$ cat src/rtl/pc_rx_dispatch.sv
// Pops PC-rx frame descriptors, wins the frame BRAM and streams payload bytes to a type-selected channel.
// Optional statistics counters are built when PC_RX_DISPATCH_STAT_EN is defined.
module pc_rx_dispatch #(
  parameter int U_DLY    = 1,
  parameter int AW       = 12,
  parameter int CH_NUM   = 4,
  parameter int HDR_SKIP = 3,
  parameter int TRL_LEN  = 13,
  parameter int ACK_TMO  = 1024,
  parameter int MAX_LEN  = 4096
) (
  input  logic                   clk_sys,
  input  logic                   rst_n,
  output logic                   fififo_rd_en,
  input  logic [71:0]            fififo_rd_data,
  input  logic                   fififo_empty,
  output logic                   fdram_rd_req,
  input  logic                   fdram_rd_ack,
  output logic                   fdram_rd_done,
  output logic [AW-1:0]          fdram_rd_addr,
  input  logic [7:0]             fdram_rd_data,
  input  logic [16*CH_NUM-1:0]   ch_type_tbl,
  input  logic [CH_NUM-1:0]      ch_type_en,
  output logic [7:0]             out_data,
  output logic [CH_NUM-1:0]      out_valid,
  output logic                   out_sof,
  output logic                   out_eof,
  output logic                   err_len,
  output logic                   err_type,
  output logic                   err_tmo,
  output logic [15:0]            frame_cnt,
  output logic [15:0]            drop_cnt
);

  localparam logic [31:0] MIN_L    = 32'(TRL_LEN + HDR_SKIP + 1);
  localparam logic [31:0] MAX_L    = 32'(MAX_LEN);
  localparam logic [31:0] TRL_L    = 32'(TRL_LEN);
  localparam logic [31:0] HSKIP    = 32'(HDR_SKIP);
  localparam logic [31:0] TMO_LAST = 32'(ACK_TMO - 1);

  typedef enum logic [2:0] {IDLE, POP, CHK, REQ, RD, DONE} state_t;

  state_t              state_q, state_d;
  logic [AW-1:0]       addr_q, addr_d;
  logic [31:0]         n_q, n_d;
  logic [CH_NUM-1:0]   ch_q, ch_d;
  logic [31:0]         wcnt_q, wcnt_d;
  logic [31:0]         rcnt_q, rcnt_d;
  logic                dcnt_q, dcnt_d;
  logic                err_len_d, err_type_d, err_tmo_d;
  logic                err_len_q, err_type_q, err_tmo_q;
  logic                fwd_d, sof_d, eof_d;
  logic                fwd_p1_q, sof_p1_q, eof_p1_q;
  logic [7:0]          out_data_q;
  logic [CH_NUM-1:0]   out_valid_q;
  logic                out_sof_q, out_eof_q;

  logic [15:0]         desc_type;
  logic [AW-1:0]       desc_addr;
  logic [31:0]         desc_len;
  logic                len_bad;
  logic [CH_NUM-1:0]   match_oh;
  logic                desc_unused;
  logic [31:0]         dly_unused;

  assign desc_type   = fififo_rd_data[71:56];
  assign desc_addr   = fififo_rd_data[40+AW-1:40];
  assign desc_len    = fififo_rd_data[31:0];
  assign len_bad     = (desc_len < MIN_L) || (desc_len > MAX_L);
  assign desc_unused = ^fififo_rd_data;
  assign dly_unused  = 32'(U_DLY);

  // Descending scan so the lowest matching entry is the one left standing.
  always_comb begin
    match_oh = '0;
    for (int k = CH_NUM - 1; k >= 0; k--) begin
      if (ch_type_en[k] && (ch_type_tbl[16*k +: 16] == desc_type)) begin
        match_oh    = '0;
        match_oh[k] = 1'b1;
      end
    end
  end

  always_comb begin
    state_d       = state_q;
    addr_d        = addr_q;
    n_d           = n_q;
    ch_d          = ch_q;
    wcnt_d        = wcnt_q;
    rcnt_d        = rcnt_q;
    dcnt_d        = dcnt_q;
    err_len_d     = 1'b0;
    err_type_d    = 1'b0;
    err_tmo_d     = 1'b0;
    fwd_d         = 1'b0;
    sof_d         = 1'b0;
    eof_d         = 1'b0;
    fififo_rd_en  = 1'b0;
    fdram_rd_req  = 1'b0;
    fdram_rd_done = 1'b0;
    case (state_q)
      IDLE: if (!fififo_empty) state_d = POP;
      POP: begin
        if (!fififo_empty) begin
          fififo_rd_en = 1'b1;
          state_d      = CHK;
        end else begin
          state_d = IDLE;
        end
      end
      CHK: begin
        addr_d = desc_addr;
        n_d    = desc_len - TRL_L;
        ch_d   = match_oh;
        wcnt_d = '0;
        rcnt_d = '0;
        dcnt_d = 1'b0;
        if (len_bad) begin
          err_len_d = 1'b1;
          state_d   = IDLE;
        end else if (match_oh == '0) begin
          err_type_d = 1'b1;
          state_d    = IDLE;
        end else begin
          state_d = REQ;
        end
      end
      REQ: begin
        fdram_rd_req = 1'b1;
        if (fdram_rd_ack) begin
          state_d = RD;
        end else if (wcnt_q == TMO_LAST) begin
          err_tmo_d = 1'b1;
          state_d   = IDLE;
        end else begin
          wcnt_d = wcnt_q + 32'd1;
        end
      end
      RD: begin
        fwd_d  = (rcnt_q >= HSKIP);
        sof_d  = (rcnt_q == HSKIP);
        eof_d  = (rcnt_q == n_q - 32'd1);
        addr_d = addr_q + 1'b1;
        rcnt_d = rcnt_q + 32'd1;
        if (rcnt_q == n_q - 32'd1) state_d = DONE;
      end
      // Two cycles: BRAM latency plus output register, so done lines up with the last byte.
      DONE: begin
        dcnt_d = 1'b1;
        if (dcnt_q) begin
          fdram_rd_done = 1'b1;
          state_d       = IDLE;
        end
      end
      default: state_d = IDLE;
    endcase
  end

  always_ff @(posedge clk_sys or negedge rst_n) begin
    if (!rst_n) begin
      state_q     <= IDLE;
      addr_q      <= '0;
      n_q         <= '0;
      ch_q        <= '0;
      wcnt_q      <= '0;
      rcnt_q      <= '0;
      dcnt_q      <= 1'b0;
      err_len_q   <= 1'b0;
      err_type_q  <= 1'b0;
      err_tmo_q   <= 1'b0;
      fwd_p1_q    <= 1'b0;
      sof_p1_q    <= 1'b0;
      eof_p1_q    <= 1'b0;
      out_data_q  <= '0;
      out_valid_q <= '0;
      out_sof_q   <= 1'b0;
      out_eof_q   <= 1'b0;
    end else begin
      state_q     <= state_d;
      addr_q      <= addr_d;
      n_q         <= n_d;
      ch_q        <= ch_d;
      wcnt_q      <= wcnt_d;
      rcnt_q      <= rcnt_d;
      dcnt_q      <= dcnt_d;
      err_len_q   <= err_len_d;
      err_type_q  <= err_type_d;
      err_tmo_q   <= err_tmo_d;
      fwd_p1_q    <= fwd_d;
      sof_p1_q    <= sof_d;
      eof_p1_q    <= eof_d;
      if (fwd_p1_q) out_data_q <= fdram_rd_data;
      out_valid_q <= fwd_p1_q ? ch_q : '0;
      out_sof_q   <= fwd_p1_q & sof_p1_q;
      out_eof_q   <= fwd_p1_q & eof_p1_q;
    end
  end

  assign fdram_rd_addr = addr_q;
  assign out_data      = out_data_q;
  assign out_valid     = out_valid_q;
  assign out_sof       = out_sof_q;
  assign out_eof       = out_eof_q;
  assign err_len       = err_len_q;
  assign err_type      = err_type_q;
  assign err_tmo       = err_tmo_q;

`ifdef PC_RX_DISPATCH_STAT_EN
  logic [15:0] frame_cnt_q, drop_cnt_q;

  always_ff @(posedge clk_sys or negedge rst_n) begin
    if (!rst_n) begin
      frame_cnt_q <= '0;
      drop_cnt_q  <= '0;
    end else begin
      if (out_eof_q && (frame_cnt_q != 16'hFFFF)) frame_cnt_q <= frame_cnt_q + 16'd1;
      if ((err_len_q | err_type_q | err_tmo_q) && (drop_cnt_q != 16'hFFFF))
        drop_cnt_q <= drop_cnt_q + 16'd1;
    end
  end

  assign frame_cnt = frame_cnt_q;
  assign drop_cnt  = drop_cnt_q;
`else
  assign frame_cnt = '0;
  assign drop_cnt  = '0;
`endif

endmodule

$ cat config.mk
export PLATFORM = ihp-sg13g2
export DESIGN_NAME = pc_rx_dispatch
export DESIGN_NICKNAME = d
export VERILOG_FILES = /design/src/rtl/pc_rx_dispatch.sv
export SDC_FILE = /design/constraint.sdc
export NUM_CORES = 1
export LEC_CHECK = 0
export ABC_AREA = 0
export CAP_MARGIN = 20
export CORE_ASPECT_RATIO = 1.1
export CORE_MARGIN = 22
export CORE_UTILIZATION = 35
export DETAILED_ROUTE_END_ITERATION = 8
export DONT_BUFFER_PORTS = 1
export PLACE_DENSITY = 0.48
export SETUP_SLACK_MARGIN = 0.05
export SYNTH_ARGS = -nofsm -noshare
export SYNTH_HDL_FRONTEND = slang
export SYNTH_SLANG_ARGS = --single-unit
$ cat constraint.sdc
create_clock -name clk_sys -period 2.3 [get_ports clk_sys]
set_input_delay 0.46 -clock clk_sys [delete_from_list [all_inputs] [get_ports clk_sys]]
set_output_delay 0.46 -clock clk_sys [all_outputs]
set_load 0.01 [all_outputs]
==> results of run 1 <==
## worst max-delay path: stages (launching register included)
cell and delay [ns]:
dfrbpq_1 0.24, nor3_1 0.25, nand4_1 0.17, buf_2 0.16, nor4_2 0.14, nand2_1 0.10, a221oi_1 0.19, nand4_1 0.13
or4_1 0.32, a221oi_1 0.17
## power groups by stage
| stage | Sequential, mW | Clock [mW] | Combinational [mW] |
|---|---|---|---|
| after floorplan | 4.28 | 0 | 1.44 |
| after global placement | 4.46 | 0 | 1.67 |
| after detailed placement | 4.47 | 0 | 1.68 |
| after CTS | 4.44 | 3.00 | 1.69 |
| after global routing | 4.51 | 3.11 | 1.90 |
| final | 4.43 | 2.95 | 1.67 |
## metal layers
metal / up-vias / global-route usage / part of all wire
Metal1: 3796 / - / -
Metal2: 3238 / 0.149 / 0.47
Metal3: 69 / 0.122 / 0.51
Metal4: 0 / 0.000585 / 0.023
Metal5: - / 0 / 0
## through the flow
| step | total power, mW | cell area (µm²) |
|---|---|---|
| after floorplan | 5.72 | 16400 |
| after global placement | 6.13 | 15800 |
| after detailed placement | 6.15 | 15800 |
| after CTS | 9.13 | 17400 |
| after global routing | 9.52 | 17400 |
| final | 9.05 | 17400 |
## registers in the layout (all words and copies together), names as in the netlist
register and count:
sof_p1_q 1, n_q 32, eof_p1_q 1, out_valid 4
out_sof 1, err_len 1, ch_q 4, out_eof 1
state_q 3, err_type 1, err_tmo 1, out_data 8
fwd_p1_q 1, fdram_rd_addr 12, wcnt_q 32, rcnt_q 32
dcnt_q 1
## final timing paths
path / startpoint / end / depth (start not counted)
worst max-delay path: n_q[10]$_DFFE_PN0P_ / state_q[0]$_DFFE_PN0P_ / 9
worst min-delay path: fififo_rd_data[0] / n_q[0]$_DFFE_PN0P_ / 1
worst max register to register: n_q[10]$_DFFE_PN0P_ / state_q[0]$_DFFE_PN0P_ / 9
worst min register to register: ch_q[2]$_DFFE_PN0P_ / out_valid[2]$_DFF_PN0_ / 1
max in group asynchronous: rst_n / rcnt_q[23]$_DFFE_PN0P_ / 0
min in group asynchronous: rst_n / out_data[6]$_DFFE_PN0P_ / 0
## area by class of cell
type / count / share of cell area
Inverter: 43 / 0.0136
Timing Repair Buffer: 60 / 0.0255
Multi-Input combinational cell: 791 / 0.475
Clock inverter: 8 / 0.00251
Sequential cell: 136 / 0.383
Tie cell: 32 / 0.0134
Clock buffer: 49 / 0.0865
## layout by cell type, fill, tap and decap left out, drive strengths merged, types with 15 or more instances in the layout
cell	instances
buf	109
and2	19
xnor2	114
nor3	37
nand3	40
mux2	16
xor2	37
nor2b	26
dfrbpq	136
inv	51
nand4	41
tielo	32
nand2b	15
nand2	96
o21ai	102
nor2	89
a21oi	42
nor4	46
## logic make-up after synthesis
logic type             Yosys count
XOR/XNOR                       151
buffers and inverters          166
multiplexers                    16
AO/OA/AOI/OAI                  173
other                            1
flip-flops                     136
AND/OR/NAND/NOR                451
==> flow_summary.toml, run 1 <==
[pwr]
switchingPower_mw = 2.27
netSwitchingFraction = 0.250
p_int_mw = 6.79
peakVddDrop_mv = 13.7
pwr-share-comb = 0.185
power_density_mw_per_mm2 = 521
seq_power_share = 0.489
pwr-share-clk = 0.326
p_leak_nw = 1840

[cells_and_area]
fin_cells = 1119
fin_util = 0.381
nFillCells = 2920
layout.nets = 1265
synthToLayoutAreaGrowth_pct = 7.63
regArea_mm2 = 0.00666
drive_above_1_share = 0.0572
multi_input_area_mm2 = 0.00826
diodes = 0

[die]
tap_cells = 0
core-area_mm2 = 0.0456
die_h_um = 269
num_rows = 59
die_area_mm2 = 0.0670
initial_core_util = 0.354
ios = 216
die_x_um = 249

[sta]
timing.final.crit_share = 0.874
finalSetupTns_ns = 0
clock_skew_ns = 0.0182
drv_fanout = 1
fin_ws_ns = 0.290
relSlewSlack = 0.814
worst_pin_slew_ns = 0.466
grt_setup_unrepaired = "no"
setup_violations = 0
finalHoldViolCount = 0
period_needed_ns = 2.01
fmax_mhz = 498
slew_violations = 0
holdWs_ns = 0.170

[drt]
drtIter0Drc = 311
first_pass_iters = 4
wl_metal3_um = 17400
drt-vias-per-instance = 6.35
drc = 0
antenna_left = 0
postRouteWirelength_um = 34300
num_vias = 7103
wl_metal4_um = 784
wl_per_cell_um = 30.6
metal2_length_um = 16100

[critical_path]
cp.arrival_ns = 2.24
required_ns = 2.53
crit_fanout = 7
worstSetupPathType = "flip-flop to flip-flop"
r2r_slack_ns = 0.29
endpoint_kind = "flip-flop"
startpoint_type = "flip-flop"

[placed_design]
dp.cells = 1062
post-place-ws_ns = 0.198
place.gp.congestion = 0.653
hpwl_um = 26500
io_buffers = 0

[synth]
ys_top_cells_by_count = "dfrbpq_1 (136), xnor2_1 (114), buf_1 (105)"
syn_avg_cell_area_um2 = 14.8
syn_inst = 1094
synth_cell_type_count = 37
synth_top_area_frac = 0.413
synth_comb_area_leader = "simple AND/OR/NAND/NOR gates"
synthTopCellsByArea = "dfrbpq_1 (41%), xnor2_1 (10%), o21ai_1 (5.7%), buf_1 (4.7%), nand2_1 (4.3%)"
synth_area_mm2 = 0.0161
synth_xor_xnor_area_share = 0.136
ys_warn_count = 1
synthMuxAreaShare = 0.0181
synthFlopType = "dfrbpq_1"
ys_ff_latch = 136
yosysTopAreaCell = "dfrbpq_1"
synth_compound_area_frac = 0.103
yosysSeqAreaShare = 0.413
synth_most_common_cell = "dfrbpq_1"
yosys.area_share.simple = 0.254

[run_status]
violations = "fanout limit"
status = "complete, but fails checks"

[clock_tree]
postCtsSetupBuffers = 0
post_cts_resized = 0
cts.sinks = 136
clk_pin_slew_ns = 0.03
clockBufferDepth = 3
cts_made_buffers = 49
hold_buffers = 0
clockRootBuffer = "buf_8"
clk_latency_ns = 0.38
cts_tree = "done"
cts_htree_levels = 5

[global_routing]
grt_antenna_before_repair = 0
grt_start_max_net_pins = 137
grt_pass1_vias = 7426
globalRouteOverflowTotal = 0
grt_use_total = 0.0673
grt_pass1_wl_um = 51600

[hold_path]
hold_class = "primary input to flip-flop"

[flow_run]
drv_cap = 0
(Power assumes the default switching activity.)
==> run 2: changes to the inputs <==
CORE_ASPECT_RATIO = 1.25   (was 1.1)
==> run 2 against run 1 <==
  * The flow still finishes with violations (fanout limit)
  * Critical path depth shrank 1
  * Clock skew down 0.013 ns
  * Non-clock buffer count increased by 14
  * Sequential share of layout area down 0.23 points
  * Via count increased by 1.9%
  * Global-route usage down 0.053 points
  * Register-to-register slack worse by 0.07 ns
  * Final area rose by 0.61%
  * Worst setup slack got worse by 0.071 ns
  * Wire length decreased by 1.1%
  * Largest cell class unchanged
  * Largest power group unchanged
  * Highest routed layer is now Metal5
==> flow_summary.toml, run 2 (synthesis results as in run 1) <==
[global_routing]
grt_pass1_wl_um = 50900
grt_use_total = 0.0668
globalRouteOverflowTotal = 0
grt_pass1_vias = 7383
grt_start_max_net_pins = 137
grt_antenna_before_repair = 0

[cells_and_area]
diodes = 0
fin_cells = 1133
drive_above_1_share = 0.0556
reg_top3 = "n_q: 32 flops, rcnt_q: 32 flops, wcnt_q: 32 flops"
nFillCells = 2907
layout_common_cells = "dfrbpq_1 (136), xnor2_1 (114), o21ai_1 (102)"
mostFrequentLayoutCell = "dfrbpq_1"
final_area_mm2 = 0.0175
layout.nets = 1279
fin_util = 0.382
synthToLayoutAreaGrowth_pct = 8.28

[die]
initial_core_util = 0.353
num_rows = 63
ios = 216
die_h_um = 284
die_x_um = 236
core-area_mm2 = 0.0457
tap_cells = 0
die_area_mm2 = 0.0671

[run_status]
violations = "fanout limit"
status = "complete, but fails checks"

[placed_design]
dp.cells = 1073
io_buffers = 0
hpwl_um = 26400
placed_area_mm2 = 0.0159
place.gp.congestion = 0.654

[critical_path]
cp.arrival_ns = 2.31
worstSetupPathType = "flip-flop to flip-flop"
cp_cell_sequence = "nor4_2, nand3_1, nor4_1, mux2_1, o21ai_1, nand4_1, or4_1, a221oi_1"
crit_fanout = 5
endpoint_kind = "flip-flop"
required_ns = 2.53
crit_path_max_incr_delay_ns = 0.33
startpoint_type = "flip-flop"
cp_slowest_cell = "or4_1"

[clock_tree]
clockBufferDepth = 3
cts_tree = "done"
clk_latency_ns = 0.37
clockRootBuffer = "buf_8"
cts_made_buffers = 49
cts_htree_levels = 5
cts.sinks = 136
clk_pin_slew_ns = 0.03

[pwr]
peakVddDrop_mv = 6.53
power_density_mw_per_mm2 = 518
switchingPower_mw = 2.25
seq_power_share = 0.484
pwr-share-clk = 0.326
netSwitchingFraction = 0.249
p_int_mw = 6.80
pwr-share-comb = 0.190
p_leak_nw = 1840

[drt]
wl_metal3_um = 16300
wl_metal4_um = 790
postRouteWirelength_um = 33900
num_vias = 7239
drt-vias-per-instance = 6.39
drtIter0Drc = 380
drc = 0
metal2_length_um = 16800
wl_per_cell_um = 29.9
antenna_left = 0
first_pass_iters = 4

[sta]
clock_skew_ns = 0.00522
finalHoldViolCount = 0
slew_violations = 0
holdWs_ns = 0.174
timing.final.crit_share = 0.905
drv_fanout = 1
worst_pin_slew_ns = 0.409
grt_setup_unrepaired = "no"
period_needed_ns = 2.08
finalSetupTns_ns = 0
fmax_mhz = 480
relSlewSlack = 0.837
setup_violations = 0

[hold_path]
hold_class = "primary input to flip-flop"

[flow_run]
drv_cap = 0
## run 2: cell types whose count changed in the layout (fill, tap and decap cells not counted), sizes merged
| cell | change |
|---|---|
| buf | +14 |
## run 2: final timing paths
path	start	endpoint	slack (ns)	depth (start not counted)
max in group asynchronous	rst_n	n_q[25]$_DFFE_PN0P_	1.95	0
worst max register to register	n_q[2]$_DFFE_PN0P_	state_q[0]$_DFFE_PN0P_	0.22	8
worst min register to register	sof_p1_q$_DFF_PN0_	out_sof$_DFF_PN0_	0.26	1
worst max-delay path	n_q[2]$_DFFE_PN0P_	state_q[0]$_DFFE_PN0P_	0.22	8
worst min-delay path	fififo_rd_data[0]	n_q[0]$_DFFE_PN0P_	0.17	1
min in group asynchronous	rst_n	fdram_rd_addr[11]$_DFFE_PN0P_	0.22	0
## run 2: what timing repair did
| item | 4_1_cts | 5_1_grt |
|---|---|---|
| endpoints found under the setup margin | 0 | 1 |
| hold buffers | 0 | 0 |
| resized for setup | 0 | 0 |
| setup buffers | 0 | 3 |
## run 2: critical path, delay by kind of cell, from the launching register on
kind | cells | cell delay [ns]
flip-flops | 1 | 0.21
AO/OA/AOI/OAI | 2 | 0.23
multiplexers | 1 | 0.23
AND/OR/NAND/NOR | 5 | 1.29
## run 2: layout make-up
| cell class | count | area, µm² | area share |
|---|---|---|---|
| Multi-Input combinational cell | 791 | 8260 | 0.472 |
| Sequential cell | 136 | 6660 | 0.381 |
| Clock buffer | 49 | 1500 | 0.0860 |
| Timing Repair Buffer | 74 | 548 | 0.0313 |
| Inverter | 43 | 236 | 0.0135 |
| Tie cell | 32 | 232 | 0.0133 |
| Clock inverter | 8 | 43.5 | 0.00249 |
## run 2: per-stage QoR
| stage | total power [mW] | worst slack, ns |
|---|---|---|
| final | 9.06 | 0.219 |
| after global routing | 9.54 | 0.0559 |
| after CTS | 9.16 | 0.183 |
| after detailed placement | 6.17 | 0.144 |
| after global placement | 6.15 | 0.179 |
| after floorplan | 5.72 | 0.400 |
## run 2: power groups by stage
stage | combinational, mW | clock [mW] | sequential (mW)
final | 1.72 | 2.95 | 4.38
after global routing | 1.97 | 3.12 | 4.45
after CTS | 1.75 | 3.01 | 4.40
after detailed placement | 1.74 | 0 | 4.43
after global placement | 1.73 | 0 | 4.42
after floorplan | 1.44 | 0 | 4.28
## run 2: metal layers
layer / share of wire / vias to the layer above / GRT usage
Metal1: - / 3830 / -
Metal2: 0.50 / 3286 / 0.156
Metal3: 0.48 / 120 / 0.114
Metal4: 0.023 / 3 / 0.00124
Metal5: 0.00044 / - / 0
==> run 3: changes to the inputs <==
ABC_AREA = 1   (was 0)
clock period = 2.7 ns   (was 2.3 ns; I/O delays follow)
==> run 3 against run 2 <==
  * The flow still finishes with violations (fanout limit)
  * Sequential cell count unchanged
  * Combinational power fell by 20%
  * Critical path type unchanged
  * Critical path depth grew 17
  * Maximum frequency is 22% lower
  * Sequential share of layout area down 1.9 points
  * Global-route usage up 0.52 points
  * Wire length increased by 7.3%
  * Clock-buffer cell count did not move
==> flow_summary.toml, run 3 <==
[cells_and_area]
layout.nets = 1562
diodes = 0
layout_common_cells = "nand2_1 (205), inv_1 (200), buf_1 (155)"
reg_top3 = "n_q: 32 flops, rcnt_q: 32 flops, wcnt_q: 32 flops"
drive_above_1_share = 0.0989
fin_cells = 1416
mostFrequentLayoutCell = "nand2_1"
synthToLayoutAreaGrowth_pct = 16.4

[synth]
ys_warn_count = 1
yosysSeqAreaShare = 0.421
synth_top_area_frac = 0.421
ys_top_cells_by_count = "nand2_1 (216), inv_1 (195), nor2_1 (142)"
synth_most_common_cell = "nand2_1"
synth_cell_type_count = 32
synthTopCellsByArea = "dfrbpq_1 (42%), nand2_1 (9.9%), inv_1 (6.7%), nor2_1 (6.5%), nand3_1 (4.4%)"
syn_avg_cell_area_um2 = 12.9
yosysTopAreaCell = "dfrbpq_1"
synth_area_mm2 = 0.0158
syn_inst = 1229
ys_ff_latch = 136
synthFlopType = "dfrbpq_1"

[sta]
worst_pin_slew_ns = 0.436
fmax_mhz = 374
slew_violations = 0
holdWs_ns = 0.238
timing.final.crit_share = 0.991
period_needed_ns = 2.68
finalHoldViolCount = 0
clock_skew_ns = 0.0197
setup_violations = 0
drv_fanout = 1
grt_setup_unrepaired = "yes"
relSlewSlack = 0.826

[flow_run]
drv_cap = 0

[critical_path]
reg2reg_from = "n_q[0]$_DFFE_PN0P_"
cp_slowest_cell = "dfrbpq_1"
worstSetupPathType = "flip-flop to flip-flop"
regToRegEndpoint = "state_q[0]$_DFFE_PN0P_"
r2r_slack_ns = 0.02
required_ns = 2.97
critPathTopFamily = "simple AND/OR/NAND/NOR gates"
crit_fanout = 3
cp.arrival_ns = 2.94
crit_path_max_incr_delay_ns = 0.18
cp_common_cell = "nand3_1"
critPathBufInv = 4
worstRegToRegCells = 25
startpoint_type = "flip-flop"
endpoint_kind = "flip-flop"

[hold_path]
hold_class = "primary input to flip-flop"
hold-path-cell-count = 1
min_from = "fdram_rd_ack"
worstHoldEndpoint = "err_tmo$_DFF_PN0_"

[pwr]
p_leak_nw = 1690
switchingPower_mw = 1.84
p_int_mw = 5.63
power_density_mw_per_mm2 = 405
pwr-share-clk = 0.339
seq_power_share = 0.478
netSwitchingFraction = 0.246
pwr-share-comb = 0.184
peakVddDrop_mv = 9.61
power_mw = 7.47

[die]
die_h_um = 282
ios = 216
num_rows = 62
core-area_mm2 = 0.0445
tap_cells = 0
die_area_mm2 = 0.0660
initial_core_util = 0.355
die_x_um = 234

[run_status]
violations = "fanout limit"
status = "complete, but fails checks"

[clock_tree]
cts_tree = "done"
clockBufferDepth = 3
clk_pin_slew_ns = 0.03
cts_htree_levels = 5
cts_made_buffers = 49
clockRootBuffer = "buf_8"
cts.sinks = 136
hold_buffers = 0
clk_latency_ns = 0.38

[global_routing]
grt_pass1_vias = 8142
grt_start_max_net_pins = 137
grt_use_total = 0.0720
grt_pass1_wl_um = 54900
globalRouteOverflowTotal = 0
grt_antenna_before_repair = 0

[drt]
wl_metal4_um = 811
postRouteWirelength_um = 36400
wl_per_cell_um = 25.7
drc = 0
num_vias = 8058
drtIter0Drc = 361
wl_metal3_um = 16400
antenna_left = 0
first_pass_iters = 4
drt-vias-per-instance = 5.69
metal2_length_um = 19200

[placed_design]
dp.cells = 1309
io_buffers = 0
place.gp.congestion = 0.616
hpwl_um = 28500
==> run 3: area by class of cell <==
| type | count | area (µm²) |
|---|---|---|
| Fill cell | 2948 | 26100 |
| Timing Repair Buffer | 164 | 1210 |
| Clock buffer | 49 | 1500 |
| Inverter | 196 | 1070 |
| Sequential cell | 136 | 6670 |
| Clock inverter | 8 | 43.5 |
| Tie cell | 32 | 232 |
| Multi-Input combinational cell | 831 | 7700 |
==> run 3: worst register-to-register path: stages (launching register included) <==
cell	delay, ns
dfrbpq_1	0.18
nor2_2	0.07
nand4_1	0.17
nor3_2	0.14
nand4_1	0.12
buf_2	0.12
nor3_2	0.13
nand4_1	0.17
buf_1	0.11
buf_1	0.07
buf_1	0.07
nand2_1	0.05
nand3_1	0.08
nand2_1	0.05
nand3_1	0.08
nor3_1	0.11
nand3_1	0.10
nor3_1	0.11
nand3_1	0.11
nor3_2	0.09
nand3_1	0.12
nor3_2	0.09
nand2_2	0.10
nand2_2	0.04
nand3_1	0.07
nand2_1	0.04
==> run 3: worst max-delay path by stage <==
stage          cells after the start                     end  slack, ns                from
3_3_place_gp                      27     n_q[31]$_DFFE_PN0P_      -0.05  fififo_rd_data[11]
6_report                          25  state_q[0]$_DFFE_PN0P_       0.02  n_q[0]$_DFFE_PN0P_
3_5_place_dp                      27     n_q[31]$_DFFE_PN0P_      -0.15  fififo_rd_data[11]
4_1_cts                           21      eof_p1_q$_DFF_PN0_       0.03  n_q[0]$_DFFE_PN0P_
5_1_grt                           25  state_q[0]$_DFFE_PN0P_      -0.22  n_q[3]$_DFFE_PN0P_
2_1_floorplan                     28     n_q[31]$_DFFE_PN0P_       0.08   fififo_rd_data[1]
==> run 3: timing repair <==
action | 4_1_cts | 5_1_grt
endpoints found under the setup margin | 4 | 16
pin swaps | 8 | 19
gates resized for setup | 10 | 24
setup buffers | 30 | 22
==> run 3: metrics by stage <==
step	util	TNS [ns]	instance area, µm²	setup slack (ns)
4_1_cts	0.408	0	18200	0.0310
2_1_floorplan	-	0	16100	0.0836
5_1_grt	0.414	-0.451	18400	-0.218
6_report	0.414	0	18400	0.0241
3_5_place_dp	0.368	-0.408	16400	-0.149
3_3_place_gp	0.368	-0.0797	16400	-0.0509
==> run 3: logic make-up after synthesis <==
logic type / synth area share
other: 0.000458
xor gates and xnor gates: 0.0403
DFF: 0.421
muxes: 0.00917
buffers and inverters: 0.0994
and+or+nand+nor: 0.341
AOI/OAI and AO/OA: 0.0884
==> run 3: power groups by stage <==
| stage | logic, mW | clock network, mW | registers [mW] |
|---|---|---|---|
| after CTS | 1.37 | 2.57 | 3.58 |
| after global placement | 1.34 | 0 | 3.59 |
| after detailed placement | 1.36 | 0 | 3.59 |
| after floorplan | 1.04 | 0 | 3.52 |
| final | 1.37 | 2.53 | 3.57 |
| after global routing | 1.57 | 2.67 | 3.61 |
==> run 3: routing by layer <==
layer   vias up  track usage  share of wire
Metal2     3530        0.178           0.53
Metal5        -            0              0
Metal1     4413            -              -
Metal4        0            0          0.022
Metal3      115        0.116           0.45
